==> config.mk <==
export PLATFORM = asap7
export DESIGN_NAME = meduram_rd_stream
export DESIGN_NICKNAME = d
export VERILOG_FILES = /design/src/rtl/meduram_pkg.sv /design/src/rtl/meduram_sync_fifo.sv /design/src/rtl/meduram_rd_stream.sv
export SDC_FILE = /design/constraint.sdc
export NUM_CORES = 1
export LEC_CHECK = 0
export ABC_CLOCK_PERIOD_IN_PS = 480
export BUFFER_PORTS_ARGS = -buffer_cell BUFx2_ASAP7_75t_R
export CELL_PAD_IN_SITES_DETAIL_PLACEMENT = 1
export CELL_PAD_IN_SITES_GLOBAL_PLACEMENT = 1
export CORE_ASPECT_RATIO = 0.5
export CORE_MARGIN = 1
export CORE_UTILIZATION = 47
export CORNER = WC
export DETAILED_ROUTE_END_ITERATION = 12
export GPL_TIMING_DRIVEN = 0
export PLACE_DENSITY = 0.87
export SLEW_MARGIN = 20
export SYNTH_ARGS = -nofsm -noshare
export SYNTH_HDL_FRONTEND = slang
export SYNTH_SLANG_ARGS = --single-unit
==> constraint.sdc <==
# times in ps, capacitances in fF
create_clock -name aclk -period 480 [get_ports aclk]
set_input_delay 48 -clock aclk [delete_from_list [all_inputs] [get_ports aclk]]
set_output_delay 48 -clock aclk [all_outputs]
set_load 1 [all_outputs]
==> src/rtl/meduram_pkg.sv <==
// meduram_pkg: shared types and helpers for the meduram read-stream block.
//   state_e  : reader FSM states (idle / issuing reads / draining returns).
//   wrap_inc : address increment that wraps at an arbitrary RAM depth.
package meduram_pkg;

    typedef enum logic [1:0] {
        StIdle,
        StIssue,
        StDrain
    } state_e;

    // Increment with wrap at depth-1; also correct when depth is not a power of two.
    function automatic logic [31:0] wrap_inc(input logic [31:0] a, input int unsigned depth);
        if (a == depth - 1) begin
            return '0;
        end
        return a + 32'd1;
    endfunction

endpackage

==> src/rtl/meduram_sync_fifo.sv <==
// meduram_sync_fifo: small synchronous FIFO, show-ahead read port.
//   clk       : clock, rising edge
//   srst      : synchronous active-high reset (pointers and count cleared)
//   push      : write push_data this cycle
//   push_data : entry to write
//   pop       : discard the head entry this cycle
//   pop_data  : current head entry (valid while empty=0)
//   full      : count == DEPTH
//   empty     : count == 0
//   count     : number of stored entries
// Simultaneous push and pop is legal, including while full.
module meduram_sync_fifo #(
    parameter int unsigned WIDTH = 65,
    parameter int unsigned DEPTH = 4,
    localparam int unsigned PtrW = (DEPTH > 1) ? $clog2(DEPTH) : 1,
    localparam int unsigned CntW = $clog2(DEPTH) + 1
) (
    input  logic             clk,
    input  logic             srst,
    input  logic             push,
    input  logic [WIDTH-1:0] push_data,
    input  logic             pop,
    output logic [WIDTH-1:0] pop_data,
    output logic             full,
    output logic             empty,
    output logic [CntW-1:0]  count
);

    logic [WIDTH-1:0] mem_q [DEPTH];
    logic [PtrW-1:0]  wr_ptr_q;
    logic [PtrW-1:0]  rd_ptr_q;
    logic [CntW-1:0]  count_q;

    always_ff @(posedge clk) begin
        if (srst) begin
            wr_ptr_q <= '0;
            rd_ptr_q <= '0;
            count_q  <= '0;
        end else begin
            if (push) begin
                wr_ptr_q <= wr_ptr_q + PtrW'(1);
            end
            if (pop) begin
                rd_ptr_q <= rd_ptr_q + PtrW'(1);
            end
            unique case ({push, pop})
                2'b10:   count_q <= count_q + CntW'(1);
                2'b01:   count_q <= count_q - CntW'(1);
                default: count_q <= count_q;
            endcase
        end
    end

    // Storage is not reset; contents are only observed through valid entries.
    always_ff @(posedge clk) begin
        if (push) begin
            mem_q[wr_ptr_q] <= push_data;
        end
    end

    always_comb begin
        pop_data = mem_q[rd_ptr_q];
        full     = (count_q == CntW'(DEPTH));
        empty    = (count_q == '0);
        count    = count_q;
    end

endmodule

==> src/rtl/meduram_rd_stream.sv <==
// meduram_rd_stream: burst reader in front of one meduram RAM read port.
//   aclk, srst          : clock (rising edge) and synchronous active-high reset
//   cmd_valid/cmd_ready : command handshake; cmd_addr = start, cmd_len = word count
//   rden, rdaddr        : RAM read request, one address per cycle
//   rddata              : RAM read data, valid the cycle after rden
//   out_valid/out_ready : output word handshake; out_data word, out_last final word
//   busy                : a command is in progress
// Reads are issued only while FIFO occupancy plus the in-flight read leaves room,
// so returning data always has a slot even under full backpressure.
module meduram_rd_stream
    import meduram_pkg::*;
#(
    parameter int unsigned ADDR_WIDTH = 9,
    parameter int unsigned RAM_DEPTH  = 2 ** ADDR_WIDTH,
    parameter int unsigned DATA_WIDTH = 64,
    parameter int unsigned FIFO_DEPTH = 4
) (
    input  logic                  aclk,
    input  logic                  srst,
    input  logic                  cmd_valid,
    output logic                  cmd_ready,
    input  logic [ADDR_WIDTH-1:0] cmd_addr,
    input  logic [ADDR_WIDTH:0]   cmd_len,
    output logic                  rden,
    output logic [ADDR_WIDTH-1:0] rdaddr,
    input  logic [DATA_WIDTH-1:0] rddata,
    output logic                  out_valid,
    input  logic                  out_ready,
    output logic [DATA_WIDTH-1:0] out_data,
    output logic                  out_last,
    output logic                  busy
);

    localparam int unsigned LenW = ADDR_WIDTH + 1;
    localparam int unsigned CntW = $clog2(FIFO_DEPTH) + 1;
    localparam int unsigned CrW  = CntW + 1;

    state_e                state_q, state_d;
    logic [ADDR_WIDTH-1:0] addr_q;
    logic [LenW-1:0]       remaining_q;   // reads still to issue
    logic [LenW-1:0]       deliver_q;     // words still to hand downstream
    logic                  inflight_q;    // rden was high last cycle
    logic                  inflight_last_q;

    logic                  cmd_fire;
    logic                  out_fire;
    logic                  last_fire;
    logic                  credit_ok;
    logic [CrW-1:0]        credit_used;

    logic                  fifo_push;
    logic                  fifo_pop;
    logic [DATA_WIDTH:0]   fifo_head;
    logic                  fifo_full;
    logic                  fifo_empty;
    logic [CntW-1:0]       fifo_count;

    // ------------------------------------------------------------------
    // FSM: state register
    // ------------------------------------------------------------------
    always_ff @(posedge aclk) begin
        if (srst) begin
            state_q <= StIdle;
        end else begin
            state_q <= state_d;
        end
    end

    // ------------------------------------------------------------------
    // FSM: next state
    // ------------------------------------------------------------------
    always_comb begin
        state_d = state_q;
        unique case (state_q)
            StIdle: begin
                if (cmd_fire && (cmd_len != '0)) begin
                    state_d = StIssue;
                end
            end
            StIssue: begin
                if (rden && (remaining_q == LenW'(1))) begin
                    state_d = StDrain;
                end
            end
            StDrain: begin
                // Leave on the final handshake so cmd_ready rises the very next cycle.
                if (last_fire) begin
                    state_d = StIdle;
                end
            end
            default: state_d = StIdle;
        endcase
    end

    // ------------------------------------------------------------------
    // FSM: outputs
    // ------------------------------------------------------------------
    always_comb begin
        cmd_ready = (state_q == StIdle);
        busy      = (state_q != StIdle);
        rden      = (state_q == StIssue) && credit_ok;
        rdaddr    = addr_q;
    end

    // ------------------------------------------------------------------
    // Credit and handshake decode
    // ------------------------------------------------------------------
    always_comb begin
        credit_used = {1'b0, fifo_count} + {{CntW{1'b0}}, inflight_q};
        credit_ok   = (credit_used < CrW'(FIFO_DEPTH));
        cmd_fire    = cmd_valid && cmd_ready;
        out_fire    = out_valid && out_ready;
        last_fire   = out_fire && (deliver_q == LenW'(1));
    end

    // ------------------------------------------------------------------
    // Address, length and delivery counters
    // ------------------------------------------------------------------
    always_ff @(posedge aclk) begin
        if (srst) begin
            addr_q          <= '0;
            remaining_q     <= '0;
            deliver_q       <= '0;
            inflight_q      <= 1'b0;
            inflight_last_q <= 1'b0;
        end else begin
            // Clearing inflight on reset drops RAM data returning just after it.
            inflight_q      <= rden;
            inflight_last_q <= rden && (remaining_q == LenW'(1));

            if (cmd_fire) begin
                addr_q      <= cmd_addr;
                remaining_q <= cmd_len;
            end else if (rden) begin
                addr_q      <= ADDR_WIDTH'(wrap_inc(32'(addr_q), RAM_DEPTH));
                remaining_q <= remaining_q - LenW'(1);
            end

            if (cmd_fire) begin
                deliver_q <= cmd_len;
            end else if (out_fire) begin
                deliver_q <= deliver_q - LenW'(1);
            end
        end
    end

    // ------------------------------------------------------------------
    // Output FIFO with fall-through bypass: when the FIFO is empty the
    // returning word is presented directly and only stored if not taken.
    // ------------------------------------------------------------------
    always_comb begin
        fifo_push = inflight_q && !(fifo_empty && out_ready);
        fifo_pop  = !fifo_empty && out_ready;
        out_valid = !fifo_empty || inflight_q;
        out_data  = fifo_empty ? rddata : fifo_head[DATA_WIDTH-1:0];
        out_last  = out_valid && (deliver_q == LenW'(1));
    end

    meduram_sync_fifo #(
        .WIDTH (DATA_WIDTH + 1),
        .DEPTH (FIFO_DEPTH)
    ) u_fifo (
        .clk       (aclk),
        .srst      (srst),
        .push      (fifo_push),
        .push_data ({inflight_last_q, rddata}),
        .pop       (fifo_pop),
        .pop_data  (fifo_head),
        .full      (fifo_full),
        .empty     (fifo_empty),
        .count     (fifo_count)
    );

    // ------------------------------------------------------------------
    // Simulation checks
    // ------------------------------------------------------------------
    cmd_legal_a: assert property (@(posedge aclk) disable iff (srst)
        cmd_fire |-> (({1'b0, cmd_addr} < LenW'(RAM_DEPTH)) && (cmd_len <= LenW'(RAM_DEPTH))));

    fifo_no_overflow_a: assert property (@(posedge aclk) disable iff (srst)
        fifo_push |-> (!fifo_full || fifo_pop));

    // The tag carried with each word must agree with the delivery counter.
    last_agree_a: assert property (@(posedge aclk) disable iff (srst)
        out_valid |-> (out_last == (fifo_empty ? inflight_last_q : fifo_head[DATA_WIDTH])));

endmodule
Yosys cells after proc, flatten, opt, wreduce, memory -nomap -nowiden. Memory sizes are Yosys's and may differ from the RTL's. A register that Yosys moved wholly into a read port is not among the register bits. Cells that the tools add are included.

Register bits: 40. RAM bits: 260. Input port bits: 87. Output and inout bits: 78. Memories: 1.

Memory list: u_fifo.mem_q (depth 4, bits a word 65, read ports 1, clocked after Yosys merged registers in 1, wr ports 1, line meduram_sync_fifo.sv:29) `logic [WIDTH-1:0] mem_q [DEPTH];`.

$add $sub $neg: 8. Order comparisons: 1. Equal/unequal tests: 10. Multiplexer cells: 22. Reduce and logical (&&, ||, !) cells: 21.

Operators with widths (number): two-way mux 64 bit (1); two-way mux 10 bit (4); two-way mux 9 bit (4); == test 10 x 1 -> 1 bit (second input constant) (2); subtractor 10 x 1 -> 10 bit (second input constant) (2); logical AND 1 bit (10); two-way mux 2 bit (5); nonzero test 10 bit (1); adder 9 x 1 -> 9 bit (second input constant) (1); == test 9 bit (second input constant) (1); nonzero test 2 bit (4); two-way mux 1 bit (6); one-hot mux 2 bit (3 select lines) (1); one-hot mux 3 bit (2 select lines) (1); adder 2 x 1 -> 2 bit (second input constant) (2); adder 3 x 1 -> 4 bit (1); == test 2 x 1 -> 1 bit (second input constant) (2); == test 2 bit (second input constant) (2); < comparator 4 x 3 -> 1 bit (second input constant) (1); != test 2 x 1 -> 1 bit (second input constant) (2); adder 3 x 1 -> 3 bit (second input constant) (1); logical NOT 3 bit (1); AND reduction 3 bit (1); subtractor 3 x 1 -> 3 bit (second input constant) (1); other kinds (4) (5).

Logic depth before layout (Yosys ltp). Gate-level depths: netlist of the first run.

Depth in word-level cells: 9. Gate-level depth with buffers: 8. Mapped depth without buffers: 5.

By module. Synthesis of the first run repeated with hierarchy kept, for this count alone.

Cell total of the unflattened synthesis: 1757. Area total of the unflattened synthesis: 214.501 µm².

Modules (own cells, without submodules): meduram_sync_fifo (times used 1, cells each 1385, area each 173.589 µm², sequential area each 78.440 µm²); meduram_rd_stream (times used 1, cells each 372, area each 40.911 µm², sequential area each 9.623 µm²).

Least setup slack after synthesis of the first run. OpenSTA, ideal clock, no wires.

Path type: flip-flop to flip-flop. Start point: register u_fifo.count_q[1] (netlist: u_fifo.count[1]). End point: memory u_fifo.mem_q[2][58]. Library setup time: 28.3 ps. Arrival time: 366.0 ps. Data required time: 451.7 ps. Path slack: 85.7 ps. Cell stages (with the launch flop): 8. Clock period less this slack: 394.3 ps. Cell sequence: DFFHQNx1 -> BUFx6f -> AND4x1 -> OR4x1 -> BUFx3 -> BUFx4f -> NAND2x1 -> OA21x2.

Word-level cells in the longest chain between the ends: 6.

Ends and longest elaborated chain: start: declaration (line meduram_sync_fifo.sv:32) `logic [CntW-1:0] count_q;`; start signal: assignment (line meduram_sync_fifo.sv:47) `2'b10: count_q <= count_q + CntW'(1);`; start signal: assignment (line meduram_sync_fifo.sv:48) `2'b01: count_q <= count_q - CntW'(1);`; start signal: assignment (line meduram_sync_fifo.sv:49) `default: count_q <= count_q;`; logical NOT 3 bit (line meduram_sync_fifo.sv:64) `empty = (count_q == '0);`; logical AND 1 bit (line meduram_rd_stream.sv:152) `fifo_push = inflight_q && !(fifo_empty && out_ready);`; logical NOT 1 bit (line meduram_rd_stream.sv:152); logical AND 1 bit (line meduram_rd_stream.sv:152); two-way mux 1 bit (line meduram_sync_fifo.sv:56) `if (push) begin`; two-way mux 1 bit (implied by the code) (line meduram_sync_fifo.sv:57) `mem_q[wr_ptr_q] <= push_data;`; end: declaration (line meduram_sync_fifo.sv:29).

Every way passes these cells.

==> results by group, run 1 <==
Synth
  • Syn_area_per_cell: 0.1272 µm²
  • Syn Inst Count: 1699
  • Seq cells post-synth: 297
  • Number of synthesis warnings: 1
  • Synth area leader: DFFHQNx1
  • Synth top area share: 40.09%
  • Synth Net Count: 1786
  • Netlist cell types: 39
  • Seq/Total Area, Yosys: 40.09%
  • Cell Area, Synth: 216.0 µm²
  • Synth top area cells: DFFHQNx1, NAND2x1, OA21x2

Timing
  • Crit path time final: 542.3 ps
  • Worst hold slack: 9.516 ps
  • RSZ-0062 raised after global routing: true
  • Max Fclk: 1844 MHz
  • Slew at the pin with the worst max-slew slack: 118.7 ps
  • Fin crit share: 113.0%
  • Slew HR: 62.91%
  • Final setup margin: -62.34 ps
  • Final hold vios: 0
  • Max Slew Vio Count: 0
  • Clock Skews: 9.869 ps
  • Setup violators final: 64

Floorplanning
  • Die ar.: 554.6 µm²
  • Core Region: 449.1 µm²
  • DIE HEIGHT: 17.16 µm
  • Num rows: 55
  • Die width: 32.32 µm
  • I/O pin cnt: 165
  • Starting density of the core: 48.11%

Cells and area
  • Layout Cells excl Fill: 2196
  • Commonest non-fill, non-tap cell in the layout: NAND2x1
  • Ant diodes: 0
  • Commonest non-fill, non-tap cells in the layout: NAND2x1, OA21x2, BUFx2, DFFHQNx1, INVx1
  • Net count, final: 2138
  • Area Growth Syn to Fin: 18.58%
  • Share of layout cells above drive strength 1: 48.49%

Placed design
  • Placed insts: 2001
  • Routability congestion estimate: 0.5581
  • HPWL after DPL: 3486 µm
  • # port buffers: 164

Drt
  • DRT Wirelength: 5176 µm
  • DR DRC count: 0
  • Routed via count: 16.50k
  • Antenna Nets Post-Route: 0
  • Initial drt markers: 313
  • Routed wire per std cell: 2.357 µm
  • Pre-Repair DR Iteration Count: 3
  • Vias per cell: 7.515

Power
  • Max IR drop VDD: 2.974 mV
  • Pleak: 3.182 µW
  • Power Density: 7206 nW/µm²

Worst setup path
  • Peak fanout along the critical path: 10
  • Worst EP required: 432 ps
  • Crit path capture type: primary output
  • Flop-to-flop setup slack: 12 ps
  • Crit-path most repeated cell: BUFx12f
  • Reg2reg end: u_fifo.mem_q[0][24]
  • R2R Path Start: u_fifo.count[0]
  • CP Cell Sequence: BUFx6f -> BUFx12f -> BUFx12f -> NAND2x1 -> OA211x2 -> OR3x1 -> OA21x2 -> BUFx2
  • Crit Path Category: reg2out
  • Cells on worst reg2reg path: 8
  • CP max-delay cell: DFFHQNx1
  • Crit-path max cell delay: 80 ps
  • Critical Path AT: 494 ps
  • Startpoint types: flip-flop

CTS
  • H-tree levels: 1
  • Worst-path clk slew: 28 ps
  • CTS tree: built
  • Max Buffers Root-to-Sink: 3
  • Num CTS Buffers: 16
  • Clock Latency Late Sink: 120 ps
  • Num Clock Sinks: 297
  • Clock root cell: BUFx8

Run
  • Max Cap Violations: 0

Min path
  • Worst hold path type: in2reg
  • Hold depth: 3
  • Hold endpoint: remaining_q[0]
  • Hold Startpoint: cmd_valid

Global routing
  • Pin count of the biggest net entering global routing: 26
  • GRT Total Usage: 11.06%
  • GRT M3 Usage: 23.96%
  • Via count of the first global-routing pass: 16.07k
  • M4 Usage GRT: 1.703%
  • M2 GRT Util: 25.22%
  • Grt total ovfl: 0
  • First-pass GRT wire length: 8107 µm
  • Global routing's busiest layer: M2

Run status
  • Status: finished with violations
  • Failing checks: negative setup slack
area by class of cell:
| class | instances | area, µm² |
|---|---|---|
| Buffer | 137 | 16.71 |
| Clock inverter | 1 | 0.07290 |
| Fill cell | 3240 | 192.9 |
| Inverter | 167 | 7.407 |
| Clock buffer | 24 | 6.328 |
| Multi-Input combinational cell | 1097 | 109.2 |
| Sequential cell | 297 | 86.61 |
| Tap cell | 138 | 4.024 |
| Timing Repair Buffer | 335 | 25.78 |
worst max-delay path: cells and delay by family (launching register included):
| kind | cells | cell delay, ps |
|---|---|---|
| compound gates | 2 | 84 |
| simple gates | 2 | 65 |
| buf+inv | 4 | 135 |
| flops | 1 | 80 |
metrics by stage:
| stage | power [µW] | util, % | setup TNS, ps | setup slack (ps) | cell area (µm²) |
|---|---|---|---|---|---|
| 2_1_floorplan | 1317 | - | 0 | 85.70 | 216.0 |
| 5_1_grt | 1899 | 57.05 | -4408 | -76.66 | 256.2 |
| 6_report | 1846 | 57.05 | -3425 | -62.34 | 256.2 |
| 4_1_cts | 1842 | 56.81 | -3546 | -63.99 | 255.1 |
| 3_5_place_dp | 1406 | 51.67 | 0 | 0.1558 | 232.0 |
| 3_3_place_gp | 1397 | 51.67 | -1.571 | -1.571 | 232.0 |
worst max path at each step:
stage,start,to
2_1_floorplan,u_fifo.count[1],u_fifo.mem_q[2][58]
3_3_place_gp,u_fifo.count[0],out_data[23]
3_5_place_dp,u_fifo.count[0],out_data[23]
4_1_cts,flip-flop,out_data[33]
5_1_grt,flip-flop,out_data[33]
6_report,flip-flop,out_data[18]
registers in the layout, summed over array words and instances, names as in the netlist, named ones only:
| register | count |
|---|---|
| u_fifo.mem_q | 256 |
| deliver_q | 10 |
| remaining_q | 10 |
| rdaddr | 9 |
| u_fifo.count | 3 |
| state_q | 2 |
| u_fifo.rd_ptr_q | 2 |
| u_fifo.wr_ptr_q | 2 |
| inflight_q | 1 |
layer usage:
layer / share of wire, % / routed length [µm] / up-vias
M4: 5.7 / 296 / 173
M6: 0 / 0 / 0
M3: 51 / 2628 / 684
M1: - / - / 6398
M7: 0 / 0 / -
M2: 40 / 2069 / 9248
M5: 3.5 / 181 / 0
timing repair:
| item | in CTS | in global routing |
|---|---|---|
| setup buffers | 9 | 4 |
| gates cloned | 3 | 0 |
| setup endpoints to repair | 66 | 65 |
| hold endpoints to repair | 282 | 4 |
| pin swaps | 6 | 7 |
| gates resized for setup | 145 | 21 |
| hold buffers | 153 | 2 |
cells in the mapped netlist:
| cell | number |
|---|---|
| AND2x2 | 12 |
| AND2x4 | 1 |
| AND3x1 | 22 |
| AND4x1 | 12 |
| AND5x1 | 4 |
| AO21x1 | 6 |
| AO21x2 | 1 |
| AO221x1 | 6 |
| AO22x1 | 5 |
| AO31x2 | 1 |
| AO32x1 | 17 |
| AO33x2 | 2 |
| AOI211x1 | 3 |
| AOI21x1 | 8 |
| AOI221x1 | 2 |
| AOI22x1 | 1 |
| BUFx12f | 5 |
| BUFx2 | 70 |
| BUFx3 | 41 |
| BUFx4f | 3 |
| BUFx6f | 19 |
| DFFHQNx1 | 297 |
| INVx1 | 166 |
| INVx3 | 1 |
| NAND2x1 | 393 |
| NAND3x1 | 6 |
| NAND3x2 | 1 |
| NOR2x1 | 20 |
| NOR3x1 | 1 |
| OA211x2 | 131 |
| OA21x2 | 334 |
| OA31x2 | 2 |
| OA33x2 | 1 |
| OAI21x1 | 11 |
| OAI22x1 | 1 |
| OR2x2 | 1 |
| OR3x1 | 79 |
| OR4x1 | 9 |
| XNOR2x2 | 4 |
kinds of logic (layout without fill, tap and decap cells):
logic type / count (synthesis) / count (layout) / share of synthesized area (%)
buffers and inverters: 305 / 664 / 9.469
and+or+nand+nor: 561 / 561 / 23.27
AOI/OAI and AO/OA: 532 / 532 / 26.87
DFF: 297 / 297 / 40.09
xor gates and xnor gates: 4 / 4 / 0.2970
power breakdown:
part,internal (µW),switching (µW)
combinational,357,213
clock,216,194
sequential,767,95.6
total,1340,502
Power figures use the tool's default switching activity.
==> run 2, diff against run 1 <==
--- a/config.mk
+++ b/config.mk
@@ -5,17 +5,17 @@
 export SDC_FILE = /design/constraint.sdc
 export NUM_CORES = 1
 export LEC_CHECK = 0
-export ABC_CLOCK_PERIOD_IN_PS = 480
+export ABC_CLOCK_PERIOD_IN_PS = 490
 export BUFFER_PORTS_ARGS = -buffer_cell BUFx2_ASAP7_75t_R
 export CELL_PAD_IN_SITES_DETAIL_PLACEMENT = 1
 export CELL_PAD_IN_SITES_GLOBAL_PLACEMENT = 1
 export CORE_ASPECT_RATIO = 0.5
 export CORE_MARGIN = 1
-export CORE_UTILIZATION = 47
+export CORE_UTILIZATION = 43
 export CORNER = WC
 export DETAILED_ROUTE_END_ITERATION = 12
 export GPL_TIMING_DRIVEN = 0
-export PLACE_DENSITY = 0.87
+export PLACE_DENSITY = 0.85
 export SLEW_MARGIN = 20
 export SYNTH_ARGS = -nofsm -noshare
 export SYNTH_HDL_FRONTEND = slang
==> constraint.sdc (replaced) <==
# times in ps, capacitances in fF
create_clock -name aclk -period 490 [get_ports aclk]
set_input_delay 49 -clock aclk [delete_from_list [all_inputs] [get_ports aclk]]
set_output_delay 49 -clock aclk [all_outputs]
set_load 1 [all_outputs]
==> results by group, run 2 (same netlist as run 1, synthesis figures left out) <==
Global routing
  • Global routing's busiest layer: M3 (was M2)
  • First-pass GRT wire length: 8269 µm (was 8107 µm)
  • Grt total ovfl: 0 (unchanged)
  • GRT Total Usage: 10.43% (was 11.06%)
  • Via count of the first global-routing pass: 16.08k (was 16.07k)
  • Pin count of the biggest net entering global routing: 26 (unchanged)
  • M2 GRT Util: 23.21% (was 25.22%)
  • GRT M3 Usage: 23.34% (was 23.96%)
  • M4 Usage GRT: 1.500% (was 1.703%)

CTS
  • Clock root cell: BUFx8 (unchanged)
  • CTS tree: built (unchanged)
  • Clock Latency Late Sink: 122 ps (was 120 ps)
  • Worst-path clk slew: 23 ps (was 28 ps)
  • Num CTS Buffers: 17 (was 16)
  • Num Clock Sinks: 297 (unchanged)
  • Max Buffers Root-to-Sink: 3 (unchanged)
  • H-tree levels: 1 (unchanged)

Drt
  • Initial drt markers: 295 (was 313)
  • M4 WL: 292 µm (was 296 µm)
  • Routed via count: 16.46k (was 16.50k)
  • Routed wire per std cell: 2.413 µm (was 2.357 µm)
  • Routed M3 length: 2758 µm (was 2628 µm)
  • Antenna Nets Post-Route: 0 (unchanged)
  • WL M2: 2092 µm (was 2069 µm)
  • Pre-Repair DR Iteration Count: 4 (was 3)
  • DRT Wirelength: 5342 µm (was 5176 µm)
  • Vias per cell: 7.435 (was 7.515)
  • DR DRC count: 0 (unchanged)

Timing
  • Final setup margin: -58.67 ps (was -62.34 ps)
  • Fin crit share: 112.0%
  • Worst hold slack: 6.451 ps (was 9.516 ps)
  • Slew at the pin with the worst max-slew slack: 117.3 ps (was 118.7 ps)
  • RSZ-0062 raised after global routing: true (unchanged)
  • Crit path time final: 548.7 ps
  • Max Slew Vio Count: 0 (unchanged)
  • Clock Skews: 10.88 ps (was 9.869 ps)
  • Setup_tns: -3410 ps (was -3425 ps)
  • Final hold vios: 0 (unchanged)
  • Slew HR: 63.34% (was 62.91%)
  • Setup violators final: 64 (unchanged)
  • Max Fclk: 1823 MHz

Power
  • Switching part of the total: 27.33% (was 27.21%)
  • P_sw: 498.7 µW (was 502.4 µW)
  • Pleak: 3.194 µW (was 3.182 µW)
  • Power Density: 7095 nW/µm² (was 7206 nW/µm²)
  • Gate power share: 30.8% (was 31.0%)
  • Cell Int Power: 1323 µW (was 1340 µW)
  • Sequential fraction of design power: 46.4% (was 46.8%)
  • Max IR drop VDD: 3.088 mV (was 2.974 mV)
  • Clock share of power: 22.8% (was 22.2%)

Cells and area
  • Fillcell total: 3388 (was 3240)
  • Net count, final: 2145 (was 2138)
  • Commonest non-fill, non-tap cell in the layout: NAND2x1 (unchanged)
  • Max FFs per register: 256 (unchanged)
  • Final Util: 51.90% (was 57.05%)
  • Ant diodes: 0 (unchanged)
  • Layout Cells excl Fill: 2214 (was 2196)
  • Largest registers: u_fifo.mem_q (256), deliver_q (10), remaining_q (10) (unchanged)
  • Commonest non-fill, non-tap cells in the layout: NAND2x1, OA21x2, BUFx2, DFFHQNx1, INVx1 (unchanged)
  • Share of layout cells above drive strength 1: 48.65% (was 48.49%)
  • Area Growth Syn to Fin: 19.05% (was 18.58%)
  • Top reg by flops: u_fifo.mem_q (unchanged)

Run status
  • Status: finished with violations (unchanged)
  • Failing checks: negative setup slack (unchanged)

Placed design
  • Placed insts: 2009 (was 2001)
  • HPWL after DPL: 3572 µm (was 3486 µm)
  • Routability congestion estimate: 0.5458 (was 0.5581)
  • Place WS: 4.066 ps (was 0.1558 ps)
  • # port buffers: 164 (unchanged)

Floorplanning
  • Die ar.: 601.5 µm² (was 554.6 µm²)
  • DIE HEIGHT: 17.85 µm (was 17.16 µm)
  • Starting density of the core: 43.59% (was 48.11%)
  • Num rows: 58 (was 55)
  • Core Region: 495.5 µm² (was 449.1 µm²)
  • Die width: 33.70 µm (was 32.32 µm)
  • I/O pin cnt: 165 (unchanged)

Worst setup path
  • Critical Path AT: 500 ps (was 494 ps)
  • Crit path capture type: primary output (unchanged)
  • Flop-to-flop setup slack: 24 ps (was 12 ps)
  • Worst EP required: 441 ps (was 432 ps)
  • Startpoint types: flip-flop (unchanged)
  • Peak fanout along the critical path: 10 (unchanged)
  • Crit Path Category: reg2out (unchanged)

Run
  • Max Cap Violations: 0 (unchanged)

Min path
  • Worst hold path type: in2reg (unchanged)
## run 2: through the flow
step           instance area (µm²)  total power, µW
2_1_floorplan                216.0             1290
3_3_place_gp                 232.2             1369
3_5_place_dp                 232.2             1377
4_1_cts                      255.8             1819
5_1_grt                      257.2             1876
6_report                     257.2             1825
## run 2: worst paths after layout
| kind | endpoint | from | depth (start not counted) |
|---|---|---|---|
| worst max-delay path | out_data[48] | flip-flop | 8 |
| worst min register to register | u_fifo.mem_q[3][54] | u_fifo.mem_q[3][54] | 2 |
| worst min-delay path | u_fifo.mem_q[2][1] | rddata[1] | 3 |
| worst max register to register | u_fifo.mem_q[0][24] | u_fifo.count[0] | 8 |
## run 2: worst max-delay path, stage by stage (launching register included)
cell	delay, ps
DFFHQNx1	85
BUFx6f	42
BUFx12f	38
BUFx12f	33
NAND2x1	13
OA211x2	57
OR3x1	49
OA21x2	29
BUFx3	28
## run 2: final cells by class
cell class / count / area, µm² / share of cell area [%]
Multi-Input combinational cell: 1097 / 109.2 / 42.45
Buffer: 137 / 16.55 / 6.435
Sequential cell: 297 / 86.61 / 33.68
Clock buffer: 27 / 6.590 / 2.562
Tap cell: 146 / 4.257 / 1.655
Inverter: 167 / 7.392 / 2.874
Clock inverter: 2 / 0.1750 / 0.06803
Timing Repair Buffer: 341 / 26.43 / 10.28
## run 2: routing by layer
| metal | vias to the layer above | part of all wire [%] |
|---|---|---|
| M1 | 6415 | - |
| M2 | 9152 | 39 |
| M3 | 717 | 52 |
| M4 | 177 | 5.5 |
| M5 | 0 | 3.7 |
| M6 | 0 | 0 |
| M7 | - | 0 |
## run 2: repair_timing
item / 4_1_cts / 5_1_grt
setup buffers: 7 / 8
hold buffers: 150 / 7
endpoints found under the setup margin: 66 / 66
gates resized for setup: 158 / 6
pin swaps: 13 / 14
endpoints found under the hold margin: 282 / 16
gates cloned: 5 / 0
## run 2: power by group through the flow
| stage | clock [µW] | combinational (µW) | sequential, µW |
|---|---|---|---|
| final | 416 | 562 | 847 |
| after global routing | 434 | 588 | 854 |
| after CTS | 418 | 555 | 846 |
| after detailed placement | 0 | 515 | 862 |
| after global placement | 0 | 508 | 861 |
| after floorplan | 0 | 437 | 853 |
==> run 3, diff against run 2 <==
--- a/config.mk
+++ b/config.mk
@@ -15,7 +15,7 @@
 export CORNER = WC
 export DETAILED_ROUTE_END_ITERATION = 12
 export GPL_TIMING_DRIVEN = 0
-export PLACE_DENSITY = 0.85
+export PLACE_DENSITY_LB_ADDON = 0.05
 export SLEW_MARGIN = 20
 export SYNTH_ARGS = -nofsm -noshare
 export SYNTH_HDL_FRONTEND = slang
==> results by group, run 3 (same netlist as run 1, synthesis figures left out) <==
Run status
  • Status: finished with violations (unchanged)
  • Failing checks: negative setup slack (unchanged)

Floorplanning
  • Starting density of the core: 43.59% (unchanged)
  • Core Region: 495.5 µm² (unchanged)
  • Die width: 33.70 µm (unchanged)
  • Die ar.: 601.5 µm² (unchanged)
  • Num rows: 58 (unchanged)
  • DIE HEIGHT: 17.85 µm (unchanged)
  • I/O pin cnt: 165 (unchanged)

Timing
  • Setup_tns: -4368 ps (was -3410 ps)
  • Final setup margin: -73.92 ps (was -58.67 ps)
  • RSZ-0062 raised after global routing: true (unchanged)
  • Slew HR: 63.92% (was 63.34%)
  • Max Slew Vio Count: 0 (unchanged)
  • Worst hold slack: 5.766 ps (was 6.451 ps)
  • Max Fclk: 1773 MHz (was 1823 MHz)
  • Clock Skews: 14.82 ps (was 10.88 ps)
  • Setup violators final: 64 (unchanged)
  • Slew at the pin with the worst max-slew slack: 115.5 ps (was 117.3 ps)
  • Fin crit share: 115.1% (was 112.0%)
  • Final hold vios: 0 (unchanged)
  • Crit path time final: 563.9 ps (was 548.7 ps)

Global routing
  • Via count of the first global-routing pass: 16.48k (was 16.08k)
  • GRT Total Usage: 10.90% (was 10.43%)
  • Pin count of the biggest net entering global routing: 27 (was 26)
  • First-pass GRT wire length: 8588 µm (was 8269 µm)
  • Grt total ovfl: 0 (unchanged)

CTS
  • Worst-path clk slew: 29 ps (was 23 ps)
  • CTS tree: built (unchanged)
  • Max Buffers Root-to-Sink: 3 (unchanged)
  • Clock Latency Late Sink: 128 ps (was 122 ps)
  • H-tree levels: 1 (unchanged)
  • Num CTS Buffers: 17 (unchanged)
  • Num Clock Sinks: 297 (unchanged)
  • Clock root cell: BUFx8 (unchanged)

Worst setup path
  • Crit path capture type: primary output (unchanged)
  • Worst EP required: 441 ps (about the same)
  • Crit Path Category: reg2out (unchanged)
  • Peak fanout along the critical path: 10 (unchanged)
  • Crit-path most repeated cell: BUFx12f (unchanged)
  • CP Cell Sequence: BUFx6f -> BUFx12f -> BUFx12f -> NAND2x1 -> OA211x2 -> OR3x1 -> OA21x2 -> BUFx2 (was BUFx6f -> BUFx12f -> BUFx12f -> NAND2x1 -> OA211x2 -> OR3x1 -> OA21x2 -> BUFx3)
  • Critical Path AT: 515 ps (was 500 ps)
  • Startpoint types: flip-flop (unchanged)
  • Crit-path max cell delay: 84 ps (was 85 ps)
  • CP max-delay cell: DFFHQNx1 (unchanged)

Cells and area
  • Commonest non-fill, non-tap cells in the layout: NAND2x1, OA21x2, BUFx2, DFFHQNx1, INVx1 (unchanged)
  • Commonest non-fill, non-tap cell in the layout: NAND2x1 (unchanged)
  • Share of layout cells above drive strength 1: 49.15% (was 48.65%)
  • Area Growth Syn to Fin: 19.46% (was 19.05%)
  • Largest registers: u_fifo.mem_q (256), deliver_q (10), remaining_q (10) (unchanged)
  • Net count, final: 2143 (was 2145)
  • Ant diodes: 0 (unchanged)
  • Final Util: 52.08% (was 51.90%)
  • Max FFs per register: 256 (unchanged)
  • Fillcell total: 3465 (was 3388)
  • Top reg by flops: u_fifo.mem_q (unchanged)

Power
  • Max IR drop VDD: 2.569 mV (was 3.088 mV)
  • Tot Pwr: 1831 µW (was 1825 µW)
  • Power Density: 7096 nW/µm² (was 7095 nW/µm²)
  • Pleak: 3.213 µW (was 3.194 µW)

Drt
  • Pre-Repair DR Iteration Count: 4 (unchanged)
  • Routed via count: 16.53k (was 16.46k)
  • DR DRC count: 0 (unchanged)
  • Initial drt markers: 258 (was 295)
  • DRT Wirelength: 5578 µm (was 5342 µm)
  • Antenna Nets Post-Route: 0 (unchanged)
  • Routed wire per std cell: 2.521 µm (was 2.413 µm)
  • Vias per cell: 7.469 (was 7.435)

Placed design
  • # port buffers: 164 (unchanged)
  • Routability congestion estimate: 0.5593 (was 0.5458)
  • HPWL after DPL: 3817 µm (was 3572 µm)

Min path
  • Worst hold path type: in2reg (unchanged)

Run
  • Max Cap Violations: 0 (unchanged)
## run 3: cell count changes in the layout (fill, tap and decap cells not counted), moves of 2 or more
cell / previous run / this run
BUFx10: 3 / 1
NAND2x1: 390 / 380
INVx6: 0 / 2
BUFx6f: 30 / 32
NAND2x2: 3 / 13
BUFx2: 330 / 325
## run 3: final timing paths
kind	from	to	slack (ps)	cells past startpoint
worst max-delay path	flip-flop	out_data[7]	-74	8
worst min register to register	u_fifo.mem_q[3][35]	u_fifo.mem_q[3][35]	97	2
worst min-delay path	cmd_len[2]	deliver_q[2]	6	5
worst max register to register	u_fifo.count[0]	rdaddr[0]	17	10
## run 3: report_power, final
part,leakage [µW],internal [µW],switching (µW)
sequential,0.926,752,93.4
combinational,2.15,352,211
clock,0.141,209,210
## run 3: layout make-up
cell class / instances / area (µm²) / share of cell area [%]
Tap cell: 146 / 4.257 / 1.650
Clock inverter: 6 / 0.8748 / 0.3390
Buffer: 137 / 16.58 / 6.424
Timing Repair Buffer: 339 / 26.51 / 10.27
Sequential cell: 297 / 86.61 / 33.56
Clock buffer: 24 / 6.065 / 2.350
Inverter: 167 / 7.407 / 2.870
Multi-Input combinational cell: 1097 / 109.8 / 42.54
## run 3: layer usage
layer / track usage [%] / wire length (µm)
M2: 24.09 / 2240
M6: 0 / 0
M3: 24.78 / 2924
M7: 0 / 0
M4: 1.727 / 259
M5: 1.832 / 153
## run 3: timing repair
| item | in CTS | in global routing |
|---|---|---|
| hold buffers | 152 | 1 |
| resized for setup | 155 | 31 |
| endpoints found under the hold margin | 282 | 1 |
| pin swaps | 19 | 27 |
| setup buffers | 8 | 7 |
| gates cloned | 7 | 1 |
| setup endpoints to repair | 66 | 65 |
## run 3: worst max-delay path, delay by kind of cell, from the launching register on
family,cells,cell delay [ps]
AOI/OAI and AO/OA,2,83
DFF,1,84
buffers and inverters,4,146
and+or+nand+nor,2,60
## run 3: stage by stage
step	area, µm²	std cells	setup WS [ps]
4_1_cts	256.4	2205	-71.82
2_1_floorplan	216.0	1699	95.70
6_report	258.1	2213	-73.92
3_3_place_gp	232.2	2009	7.501
3_5_place_dp	232.2	2009	7.970
5_1_grt	258.1	2213	-89.04
